[src/rtl/rob_dispatch_ctrl_if.sv]
// Decode-side and ROB/RS-side signal bundle for rob_dispatch_ctrl.
// The slave modport is the dispatch controller; master is the surrounding pipeline.
interface rob_dispatch_ctrl_if #(
  parameter int unsigned PKT_W = 64
);
  logic [1:0]            in_valid_i;
  logic [1:0][PKT_W-1:0] in_pkt_i;
  logic [1:0]            in_halt_i;
  logic                  in_ready_o;
  logic [1:0]            rob_full_i;
  logic [1:0]            rs_avail_i;
  logic [1:0]            dispatch_en_o;
  logic [1:0][PKT_W-1:0] disp_pkt_o;

  modport master (
    output in_valid_i, in_pkt_i, in_halt_i, rob_full_i, rs_avail_i,
    input  in_ready_o, dispatch_en_o, disp_pkt_o
  );

  modport slave (
    input  in_valid_i, in_pkt_i, in_halt_i, rob_full_i, rs_avail_i,
    output in_ready_o, dispatch_en_o, disp_pkt_o
  );
endinterface

[src/rtl/rob_dispatch_ctrl.sv]
// Two-wide in-order dispatch scheduler: buffers one decode group, grants slots
// against ROB/RS capacity, sequences recovery flush and halt, counts resource stalls.
module rob_dispatch_ctrl #(
  parameter int unsigned PKT_W   = 64,
  parameter int unsigned STALL_W = 16
) (
  input  logic                 clk,
  input  logic                 reset,
  rob_dispatch_ctrl_if.slave   bus,
  input  logic                 branch_recover_i,
  output logic                 halted_o,
  output logic [STALL_W-1:0]   stall_cnt_o
);

  typedef enum logic [1:0] {ST_RUN, ST_FLUSH, ST_HALT} state_e;

  state_e                state_q, state_d;
  logic [1:0]            cnt_q, cnt_d;
  logic [1:0][PKT_W-1:0] slot_pkt_q, slot_pkt_d;
  logic [1:0]            slot_halt_q, slot_halt_d;

  logic [1:0] rob_cap, rs_cap, grant, n;
  logic       recover, accept, halt_disp, stall;

  // ROB status encoding: 00 FULL, 01 ONE_LEFT, 10 MORE_LEFT, 11 ILLEGAL.
  always_comb begin
    rob_cap = 2'd0;
    unique case (bus.rob_full_i)
      2'b01:   rob_cap = 2'd1;
      2'b10:   rob_cap = 2'd2;
      default: rob_cap = 2'd0;
    endcase
    rs_cap = (bus.rs_avail_i == 2'd3) ? 2'd2 : bus.rs_avail_i;

    grant = rob_cap;
    if (rs_cap < grant) grant = rs_cap;
    if (cnt_q < grant)  grant = cnt_q;
    if (slot_halt_q[0] && (grant > 2'd1)) grant = 2'd1;

    recover = branch_recover_i && (state_q != ST_HALT);
    n       = ((state_q == ST_RUN) && !branch_recover_i) ? grant : 2'd0;

    bus.dispatch_en_o = (n == 2'd2) ? 2'b11 : ((n == 2'd1) ? 2'b01 : 2'b00);
    bus.disp_pkt_o    = slot_pkt_q;
    bus.in_ready_o    = (state_q == ST_RUN) && !branch_recover_i && (cnt_q == n);

    accept    = bus.in_ready_o && bus.in_valid_i[0];
    halt_disp = ((n != 2'd0) && slot_halt_q[0]) || ((n == 2'd2) && slot_halt_q[1]);
    // Stall means resources withheld a grant, independent of recovery masking.
    stall     = (state_q == ST_RUN) && (cnt_q != 2'd0) && (grant == 2'd0);
  end

  always_comb begin
    state_d     = state_q;
    cnt_d       = cnt_q;
    slot_pkt_d  = slot_pkt_q;
    slot_halt_d = slot_halt_q;
    unique case (state_q)
      ST_RUN: begin
        if (recover) begin
          state_d = ST_FLUSH;
          cnt_d   = 2'd0;
        end else begin
          cnt_d = cnt_q - n;
          if ((n == 2'd1) && (cnt_q == 2'd2)) begin
            slot_pkt_d[0]  = slot_pkt_q[1];
            slot_halt_d[0] = slot_halt_q[1];
          end
          if (accept) begin
            slot_pkt_d  = bus.in_pkt_i;
            slot_halt_d = bus.in_halt_i;
            cnt_d       = bus.in_valid_i[1] ? 2'd2 : 2'd1;
          end
          if (halt_disp) state_d = ST_HALT;
        end
      end
      ST_FLUSH: begin
        state_d = recover ? ST_FLUSH : ST_RUN;
        if (recover) cnt_d = 2'd0;
      end
      ST_HALT: state_d = ST_HALT;
      default: state_d = ST_RUN;
    endcase
  end

  always_ff @(posedge clk or negedge reset) begin
    if (!reset) begin
      state_q     <= ST_RUN;
      cnt_q       <= 2'd0;
      slot_pkt_q  <= '0;
      slot_halt_q <= '0;
      halted_o    <= 1'b0;
      stall_cnt_o <= '0;
    end else begin
      state_q     <= state_d;
      cnt_q       <= cnt_d;
      slot_pkt_q  <= slot_pkt_d;
      slot_halt_q <= slot_halt_d;
      halted_o    <= (state_d == ST_HALT);
      if (stall && (stall_cnt_o != '1)) stall_cnt_o <= stall_cnt_o + 1'b1;
    end
  end

endmodule

[src/flat_wrapper.sv]
// flat-port wrapper written by rule: the top's interface ports become plain ports
module rob_dispatch_ctrl_flat 
#(
  parameter int unsigned PKT_W   = 64,
  parameter int unsigned STALL_W = 16
)
  (clk, reset, branch_recover_i, halted_o, stall_cnt_o, bus_in_valid_i, bus_in_pkt_i, bus_in_halt_i, bus_rob_full_i, bus_rs_avail_i, bus_in_ready_o, bus_dispatch_en_o, bus_disp_pkt_o);
  rob_dispatch_ctrl_if #(.PKT_W(PKT_W)) bus_i ();
  input  logic clk;
  input  logic reset;
  input  logic branch_recover_i;
  output logic halted_o;
  output logic [STALL_W-1:0] stall_cnt_o;
  input wire logic [$bits(bus_i.in_valid_i)-1:0] bus_in_valid_i;
  input wire logic [$bits(bus_i.in_pkt_i)-1:0] bus_in_pkt_i;
  input wire logic [$bits(bus_i.in_halt_i)-1:0] bus_in_halt_i;
  input wire logic [$bits(bus_i.rob_full_i)-1:0] bus_rob_full_i;
  input wire logic [$bits(bus_i.rs_avail_i)-1:0] bus_rs_avail_i;
  output wire logic [$bits(bus_i.in_ready_o)-1:0] bus_in_ready_o;
  output wire logic [$bits(bus_i.dispatch_en_o)-1:0] bus_dispatch_en_o;
  output wire logic [$bits(bus_i.disp_pkt_o)-1:0] bus_disp_pkt_o;
  assign bus_i.in_valid_i = bus_in_valid_i;
  assign bus_i.in_pkt_i = bus_in_pkt_i;
  assign bus_i.in_halt_i = bus_in_halt_i;
  assign bus_i.rob_full_i = bus_rob_full_i;
  assign bus_i.rs_avail_i = bus_rs_avail_i;
  assign bus_in_ready_o = bus_i.in_ready_o;
  assign bus_dispatch_en_o = bus_i.dispatch_en_o;
  assign bus_disp_pkt_o = bus_i.disp_pkt_o;
  rob_dispatch_ctrl #(.PKT_W(PKT_W), .STALL_W(STALL_W)) u_core (.clk(clk), .reset(reset), .bus(bus_i), .branch_recover_i(branch_recover_i), .halted_o(halted_o), .stall_cnt_o(stall_cnt_o));
endmodule
[config.mk]
export PLATFORM = ihp-sg13g2
export DESIGN_NAME = rob_dispatch_ctrl_flat
export DESIGN_NICKNAME = d
export VERILOG_FILES = /design/src/rtl/rob_dispatch_ctrl_if.sv /design/src/rtl/rob_dispatch_ctrl.sv /design/src/flat_wrapper.sv
export SDC_FILE = /design/constraint.sdc
export NUM_CORES = 1
export LEC_CHECK = 0
export BUFFER_PORTS_ARGS = -buffer_cell sg13g2_buf_2
export CAP_MARGIN = 20
export CORE_ASPECT_RATIO = 0.8
export CORE_MARGIN = 20
export CORE_UTILIZATION = 50
export CTS_BUF_LIST = sg13g2_buf_8
export CTS_CLUSTER_SIZE = 8
export DETAILED_ROUTE_END_ITERATION = 10
export MAX_ROUTING_LAYER = Metal4
export PLACE_DENSITY = 0.88
export SYNTH_ARGS = -nofsm -noshare
export SYNTH_HDL_FRONTEND = slang
export SYNTH_SLANG_ARGS = --single-unit
[constraint.sdc]
create_clock -name clk -period 3.7 [get_ports clk]
set_clock_uncertainty 0.15 [all_clocks]
set_input_delay 0.185 -clock clk [delete_from_list [all_inputs] [get_ports clk]]
set_output_delay 0.185 -clock clk [all_outputs]
set_load 0.1 [all_outputs]
## Word-level counts from Yosys, hierarchy flattened

Index checks and enable logic that the tools add are counted.

- Add/subtract/negate cells: 2
- $lt $le $gt $ge: 3
- Eq/ne operators: 13
- Muxes and demuxes: 21
- Bitwise logic cells: 1
- Reduce and logical (&&, ||, !) cells: 22

Operators with widths:

| kind | number |
|---|---|
| 64-bit 2-to-1 mux | 2 |
| 2-bit 2-to-1 mux | 12 |
| 16-bit by 1-bit adder with 16-bit output, second input constant | 1 |
| 16-bit inequality test, second input constant | 1 |
| 2-bit equality test, second input constant | 6 |
| 1-bit logical AND | 11 |
| 2-bit one-hot mux with 2 select lines | 2 |
| 2-bit nonzero test | 4 |
| 2-bit by 1-bit equality test with 1-bit output, second input constant | 3 |
| 2-bit one-hot mux with 3 select lines | 1 |
| 3-bit AND reduction | 2 |
| 2-bit logical NOT | 2 |
| 2-bit less-than comparator | 2 |
| 1-bit 2-to-1 mux | 4 |
| 2-bit equality test | 1 |
| 2-bit by 1-bit greater-than comparator with 1-bit output, second input constant | 1 |
| 2-bit by 1-bit inequality test with 1-bit output, second input constant | 1 |
| 2-bit inequality test, second input constant | 1 |
| 2-bit AND reduction | 1 |
| 2-bit subtractor | 1 |
| 1-bit logical NOT | 1 |
| 1-bit logical OR | 1 |
| 1-bit NOT | 1 |

- Bits in registers: 151
- Bits of input ports: 139
- Output and inout port bits: 148
- Word-level logic and storage cells: 70

## Depth between registers and ports, before layout

Gate-level depths: netlist of the first run.

- Word-level depth: 17
- Depth in mapped cells: 9
- Gate-level depth less buffers: 5

## Worst setup path after synthesis of the first run

OpenSTA, ideal clock, no wires.

- Path type: register to output
- Start: register, netlist name u_core.halted_o
- End: output port bus_dispatch_en_o[1]
- Arrival: 2.028 ns
- Path slack: 1.337 ns
- Stages on the path, launching flop included: 5
- Cells stage by stage: dfrbpq_1 buf_4 or3_1 buf_2 nor4_1

RTL lines:

| element | RTL line | text |
|---|---|---|
| to (decl) | flat_wrapper.sv:20 | `output wire logic [$bits(bus_i.dispatch_en_o)-1:0] bus_dispatch_en_o;` |

## Worst setup path in the final report of the first run

- Start: register u_core.cnt_q[1]
- End: register u_core.slot_pkt_q (netlist bit u_core.bus.disp_pkt_o[2])

- Cells in the longest elaborated chain, start to end: 11
- Elaborated cells on any way between the ends: 15

RTL lines:

| element | RTL line | text |
|---|---|---|
| from (decl) | rob_dispatch_ctrl.sv:18 | `logic [1:0] cnt_q, cnt_d;` |
| from (signal assigned) | rob_dispatch_ctrl.sv:96 | `cnt_q <= cnt_d;` |
| 2-bit less-than comparator | rob_dispatch_ctrl.sv:37 | `if (cnt_q < grant) grant = cnt_q;` |
| 2-bit 2-to-1 mux | rob_dispatch_ctrl.sv:37 |  |
| 2-bit by 1-bit greater-than comparator with 1-bit output | rob_dispatch_ctrl.sv:38 | `if (slot_halt_q[0] && (grant > 2'd1)) grant = 2'd1;` |
| 1-bit logical AND | rob_dispatch_ctrl.sv:38 |  |
| 2-bit 2-to-1 mux | rob_dispatch_ctrl.sv:38 |  |
| 2-bit 2-to-1 mux | rob_dispatch_ctrl.sv:41 | `n = ((state_q == ST_RUN) && !branch_recover_i) ? grant : 2'd0;` |
| 2-bit equality test | rob_dispatch_ctrl.sv:45 | `bus.in_ready_o = (state_q == ST_RUN) && !branch_recover_i && (cnt_q == n);` |
| 1-bit logical AND | rob_dispatch_ctrl.sv:45 |  |
| 1-bit logical AND | rob_dispatch_ctrl.sv:47 | `accept = bus.in_ready_o && bus.in_valid_i[0];` |
| 2-bit nonzero test (no source line) | - |  |
| 3-bit AND reduction (no source line) | - |  |
| to (signal assigned) | rob_dispatch_ctrl.sv:97 | `slot_pkt_q <= slot_pkt_d;` |
| to (decl) | rob_dispatch_ctrl.sv:19 | `logic [1:0][PKT_W-1:0] slot_pkt_q, slot_pkt_d;` |

Parallel ways exist; a longest one is shown, timed or not.
A chain may end at the register's enable or synchronous reset.

==> flow_summary.toml, run 1 <==
[power]
p_leak_nw = 784
finalPower_mw = 6.66
vdd_drop_max_v = 0.00467
power_density_nw_per_um2 = 304

[floorplan]
design.portCount = 287
die_x_um = 241
fp-row-count = 41
nWellTaps = 0
die_area_um2 = 48600
initial_core_util = 0.521
core_area_um2 = 31200
dieHeight_um = 201

[clock_tree]
htreeDepth = 5
numCtsBuffers = 49
clock_latency_ps = 300
cts_resized = 0
hold_buffers = 133
clkSinkCount = 150
clkTransAtPathRegs_ps = 30
post-cts-setup-buffers = 0
root_buffer = "buf_8"
cts_tree = "done"
clockBufferDepth = 3

[logic_synthesis]
synth_comb_area_leader = "simple AND/OR/NAND/NOR gates"
synth_top_area_cell = "dfrbpq_1"
syn_area_per_cell_um2 = 18.8
synth_compound_area_frac = 0.0706
yosys.area_share.simple = 0.214
synthTopCellsByArea = "dfrbpq_1, mux2_1, and4_1"
synth_fp_nets = 1001
synth_seq_area_share = 0.453
muxShareOfSynthArea = 0.151
yosys.area_share.xor_xnor = 0.00805
synth-seq-cells = 150
ys.flop_type = "dfrbpq_1"
synth.cell_area_um2 = 16200
synth_top_area_share = 0.453
synth_cell_types = 32
syn_inst = 862
yosysWarnings = 1

[timing]
setup_viol = 0
totalNegativeSetupSlack_ps = 0
worst_slew_pin_slew_ps = 907
finalCritPeriodShare = 0.688
drv_fanout = 1
hold_viol_final = 0
min_period_ps = 2550
slew_headroom = 0.638
fmax_mhz = 393
rsz0062_at_grt = "false"
drv_slew = 0

[worst_setup_path]
path_max_fanout = 8
critPathCaptureType = "flip-flop"
start_kind = "flip-flop"
critPathKind = "reg -> reg"
worstPathArrival_ps = 2570
cp_data_required_time_ps = 3730

[grt]
grt_pass1_wl_mm = 67.6
grt_overflow_total = 0
antenna_found_initial = 0
grt_pass1_vias = 8931
grt_usage = 0.170
grt_max_degree = 17

[layout]
drive_gt1_frac = 0.244
antenna_cells = 0
nets = 1514
area_growth_pct = 35.1
n_fill_cell = 1305

[route]
firstDrtPassIters = 5
viasPerCell = 6.45
drtAntennaViolNets = 0
wl_per_cell_um = 33.4
drc_errors = 0
drt_wl_total_mm = 46.2
first_iter_violations = 785
dr_total_vias = 8925

[outcome]
status = "finished, violations left"
violations = "max-fanout violations"

[place]
dp_hpwl_mm = 31.9
gp_congestion = 0.762
io_buffers = 286

[flow_run]
cap_viol_max_count = 0

[worst_hold_path]
hold_class = "in -> reg"
-- Yosys cell counts, drive strengths merged, types with 3 or more instances --
cell type  number
dfrbpq        150
mux2          135
buf            93
nor2           77
inv            76
and4           68
a221oi         67
and2           66
or4            65
nand2           9
nand3           8
o21ai           8
and3            5
xnor2           5
a21o            4
xor2            4
a22oi           3
nand2b          3
nand3b          3
nand4           3
or2             3
-- cell type report --
cell class | instances | area, um^2 | share of cell area
clock buffers | 49 | 1160 | 0.0527
clock inverters | 10 | 54.4 | 0.00248
inverters | 76 | 414 | 0.0189
multi-input cells | 543 | 7200 | 0.328
flip-flops and latches | 150 | 7350 | 0.335
repair buffers | 555 | 5750 | 0.262
-- report_power, final --
| part | total [mW] | switching, mW | internal [mW] |
|---|---|---|---|
| Combinational | 2.34 | 1.72 | 0.614 |
| Sequential | 2.81 | 0.228 | 2.58 |
| Clock | 1.51 | 0.532 | 0.976 |
-- routing by layer --
| metal | wire (um) | up-vias | part of all wire | global-route usage |
|---|---|---|---|---|
| Metal1 | - | 4295 | - | - |
| Metal5 | 0 | - | 0 | - |
| Metal3 | 19400 | 350 | 0.42 | 0.181 |
| Metal4 | 2380 | 0 | 0.052 | 0.0100 |
| Metal2 | 24400 | 4280 | 0.53 | 0.316 |
-- layout by cell type (no fill, tap or decap) --
master / count
and3_1: 4
or3_1: 1
and2_1: 66
a21oi_1: 2
xnor2_1: 5
dlygate4sd3_1: 133
nor2b_1: 1
inv_1: 86
a22oi_1: 3
nor2_1: 76
nand4_1: 3
nor2_2: 1
nand2_1: 9
nand3_1: 8
o21ai_1: 8
and3_2: 1
nor4_1: 2
xor2_1: 4
or2_1: 3
dfrbpq_1: 150
buf_8: 49
buf_1: 136
mux2_1: 135
buf_2: 286
nand2b_1: 3
and4_1: 68
a221oi_1: 67
nand3b_1: 3
or4_1: 65
nor3_1: 1
a21o_1: 4
-- critical path, stage by stage, from the launching register on --
cell      delay (ps)
dfrbpq_1         220
a21o_1           140
a221oi_1         180
buf_1            230
buf_1            230
buf_1            220
buf_1            190
buf_1            190
buf_1            220
a221oi_1         120
or4_1            190
mux2_1           130
-- cell families after synthesis --
kind of cell	count (synthesis)
buf+inv	169
simple gates	315
xor+xnor	9
compound gates	84
mux	135
flops	150
-- worst paths after layout --
kind	start	end	slack (ps)	depth (start not counted)
setup / recovery	u_core.cnt_q[1]$_DFFE_PN0P_	u_core.bus.disp_pkt_o[2]$_DFFE_PN0P_	1150	11
hold / removal	bus_in_valid_i[0]	u_core.cnt_q[0]$_DFFE_PN0P_	70	4
setup reg to reg	u_core.cnt_q[1]$_DFFE_PN0P_	u_core.bus.disp_pkt_o[2]$_DFFE_PN0P_	1150	11
hold reg to reg	u_core.stall_cnt_o[3]$_DFFE_PN0P_	u_core.stall_cnt_o[3]$_DFFE_PN0P_	150	1
max in group asynchronous	reset	u_core.bus.disp_pkt_o[91]$_DFFE_PN0P_	1970	6
min in group asynchronous	reset	u_core.bus.disp_pkt_o[51]$_DFFE_PN0P_	370	2
-- registers in the layout, indices dropped and copies added (netlist names) --
name	flops
u_core.bus.disp_pkt_o	128
u_core.cnt_q	2
u_core.halted_o	1
u_core.slot_halt_q	2
u_core.stall_cnt_o	16
u_core.state_q	1
-- metrics by stage --
| stage | instance area [um^2] | instances | setup WS, ps | utilization | hold slack (ps) |
|---|---|---|---|---|---|
| 3_5_place_dp | 18500 | 1191 | 1260 | 0.595 | 136 |
| 2_1_floorplan | 16200 | 862 | 1340 | - | 132 |
| 6_report | 21900 | 1383 | 1150 | 0.703 | 67.6 |
| 4_1_cts | 21900 | 1383 | 1250 | 0.703 | 44.8 |
| 5_1_grt | 21900 | 1383 | 1030 | 0.703 | 51.0 |
| 3_3_place_gp | 18500 | 1191 | 1350 | 0.595 | 125 |
Note: power is estimated with default switching activity, not from simulation.
==> run 2, diff against run 1 <==
Settings changed: ABC_AREA from default to 1, CORE_UTILIZATION 50 to 46, PLACE_DENSITY 0.88 to 0.89.
Clock period 3.7 ns to 2.16 ns, I/O delays scaled along.
==> run 2 against run 1 <==
Against the previous run:
- the flow still finishes with violations (max-fanout violations)
- worst setup slack worse by 990 ps
- register-to-register slack worse by 990 ps
- sequential cell count unchanged
- synthesized cell count down 22%
- maximum frequency up 27%
- sequential power up 72%
- routed wire length down 13%
- combinational power up 48%
- critical path depth up 4
- final cell count down 13%
- count of clock-buffer cells in the layout unchanged
- first-iteration DRC count down 31%
- critical path type unchanged
==> flow_summary.toml, run 2 <==
[outcome]
status = "finished, violations left"
violations = "max-fanout violations"

[layout]
largest_register_ffs = 128
layout_commonest_cell = "buf_2"
nets = 1341
drive_gt1_frac = 0.323
area_growth_pct = 50.6
mostFrequentLayoutCells = "buf_2, dfrbpq_1, dlygate4sd3_1"
antenna_cells = 0
utilization = 0.714

[logic_synthesis]
synth_seq_area_share = 0.584
yosysWarnings = 1
ys.flop_type = "dfrbpq_1"
synthTopCellsByArea = "dfrbpq_1, mux2_1, nand3_1"
syn_area_per_cell_um2 = 18.8
synth.cell_area_um2 = 12600
synth_cell_types = 25
synth_top_area_share = 0.584
synth_top_area_cell = "dfrbpq_1"
syn_inst = 671
synthTopCellsByCount = "dfrbpq_1, nand3_1, nor2_1"
synth_fp_nets = 810
synth-seq-cells = 150
synth_most_common_cell = "dfrbpq_1"

[grt]
grt_overflow_total = 0
grt_usage = 0.170
grt_max_degree = 17
grt_pass1_wl_mm = 58.7
grt_pass1_vias = 7451
antenna_found_initial = 0

[power]
p_seq_frac = 0.445
combPwrFrac = 0.319
p_leak_nw = 665
clockPowerShare = 0.236
vdd_drop_max_v = 0.00858
p_switching_mw = 3.87
p_int_mw = 6.99
switching_share = 0.356
power_density_nw_per_um2 = 573

[worst_setup_path]
start_kind = "flip-flop"
max_stage_delay_ps = 180
worstPathArrival_ps = 2030
critPathCaptureType = "flip-flop"
critPathKind = "reg -> reg"
crit_slowest_cell = "buf_1"
crit_top_cell = "nor2_2"
worstPathCellList = "inv_1, nand2_2, nor2_2, inv_2, nor3_2, nor2_2, nor2_2, nand3_1, buf_8, buf_2, buf_2, buf_1, buf_1, o21ai_1, a21oi_1"
cp_data_required_time_ps = 2190
path_max_fanout = 8

[timing]
hold_viol_final = 0
setup_viol = 0
slew_headroom = 0.903
worst_slew_pin_slew_ps = 244
rsz0062_at_grt = "true"
finalCritPeriodShare = 0.926
fmax_mhz = 500
drv_fanout = 1
drv_slew = 0
min_period_ps = 2000
totalNegativeSetupSlack_ps = 0

[route]
firstDrtPassIters = 5
drt_wl_total_mm = 40.2
drc_errors = 0
dr_total_vias = 7383
wl_per_cell_um = 33.2
first_iter_violations = 545
drtAntennaViolNets = 0
viasPerCell = 6.10

[place]
dp_hpwl_mm = 26.9
gp_congestion = 0.776
io_buffers = 286

[clock_tree]
root_buffer = "buf_8"
htreeDepth = 5
clockBufferDepth = 3
clock_latency_ps = 310
clkTransAtPathRegs_ps = 30
clkSinkCount = 150
cts_tree = "done"
numCtsBuffers = 49

[floorplan]
nWellTaps = 0
design.portCount = 287
initial_core_util = 0.474
die_x_um = 225
die_area_um2 = 42300
dieHeight_um = 188
core_area_um2 = 26500
fp-row-count = 38

[flow_run]
cap_viol_max_count = 0

[worst_hold_path]
hold_class = "in -> async"
-- run 2: cell families after synthesis --
logic type	synth area share
AND/OR/NAND/NOR	0.161
flip-flops	0.584
AO/OA/AOI/OAI	0.101
buffers and inverters	0.0526
multiplexers	0.0937
XOR/XNOR	0.00807
-- run 2: routing by layer --
metal / up-vias / GRT usage / wire (um)
Metal5: - / - / 0
Metal4: 0 / 0.0114 / 2600
Metal3: 354 / 0.174 / 16000
Metal2: 3536 / 0.325 / 21600
Metal1: 3493 / - / -
-- run 2: what timing repair did --
item | in CTS | in global routing
endpoints found under the hold margin | 134 | 0
setup endpoints to repair | 0 | 17
resized for setup | 0 | 2
hold buffers | 133 | 0
setup buffers | 0 | 4
-- run 2: path summary, 6_finish.rpt --
path | startpoint | end | slack, ps | cells past startpoint
min in group clk | bus_rob_full_i[0] | u_core.halted_o$_DFF_PN0_ | 60 | 6
max in group asynchronous | reset | u_core.bus.disp_pkt_o[3]$_DFFE_PN0P_ | 1240 | 4
max | u_core.state_q[0]$_DFF_PN0_ | u_core.bus.disp_pkt_o[42]$_DFFE_PN0P_ | 160 | 15
min | reset | u_core.bus.disp_pkt_o[89]$_DFFE_PN0P_ | 40 | 2
max reg2reg | u_core.state_q[0]$_DFF_PN0_ | u_core.bus.disp_pkt_o[42]$_DFFE_PN0P_ | 160 | 15
min reg2reg | u_core.halted_o$_DFF_PN0_ | u_core.state_q[0]$_DFF_PN0_ | 130 | 1
-- run 2: layout make-up --
cell class	count	area (um^2)
inverters	21	120
clock buffers	49	1160
flip-flops and latches	150	7350
fillers	1093	7590
clock inverters	10	54.4
repair buffers	530	5670
multi-input cells	450	4600
-- run 2: power by group through the flow --
| stage | logic [mW] | clock network [mW] | registers [mW] |
|---|---|---|---|
| floorplan | 0.446 | 0 | 6.83 |
| global placement | 3.25 | 0 | 4.80 |
| detailed placement | 3.28 | 0 | 4.83 |
| CTS | 3.43 | 2.55 | 4.81 |
| global route | 3.58 | 2.71 | 4.88 |
| finish | 3.47 | 2.56 | 4.84 |
-- run 2: worst max-delay path, delay by kind of cell (launching register included) --
| kind | cells | cell delay, ps |
|---|---|---|
| AND/OR/NAND/NOR | 6 | 660 |
| AO/OA/AOI/OAI | 2 | 120 |
| buffers and inverters | 7 | 790 |
| flip-flops | 1 | 160 |
-- run 2: through the flow --
| step | hold slack, ps | instance area (um^2) | power, mW | cells | setup WS [ps] |
|---|---|---|---|---|---|
| after global routing | 30.4 | 19000 | 11.2 | 1210 | -27.3 |
| final | 43.2 | 19000 | 10.9 | 1210 | 159 |
| after global placement | 107 | 15500 | 8.05 | 1013 | 247 |
| after floorplan | 48.1 | 12600 | 7.28 | 671 | -3.73 |
| after CTS | 0.481 | 18900 | 10.8 | 1206 | 62.3 |
| after detailed placement | 114 | 15500 | 8.11 | 1014 | 95.8 |
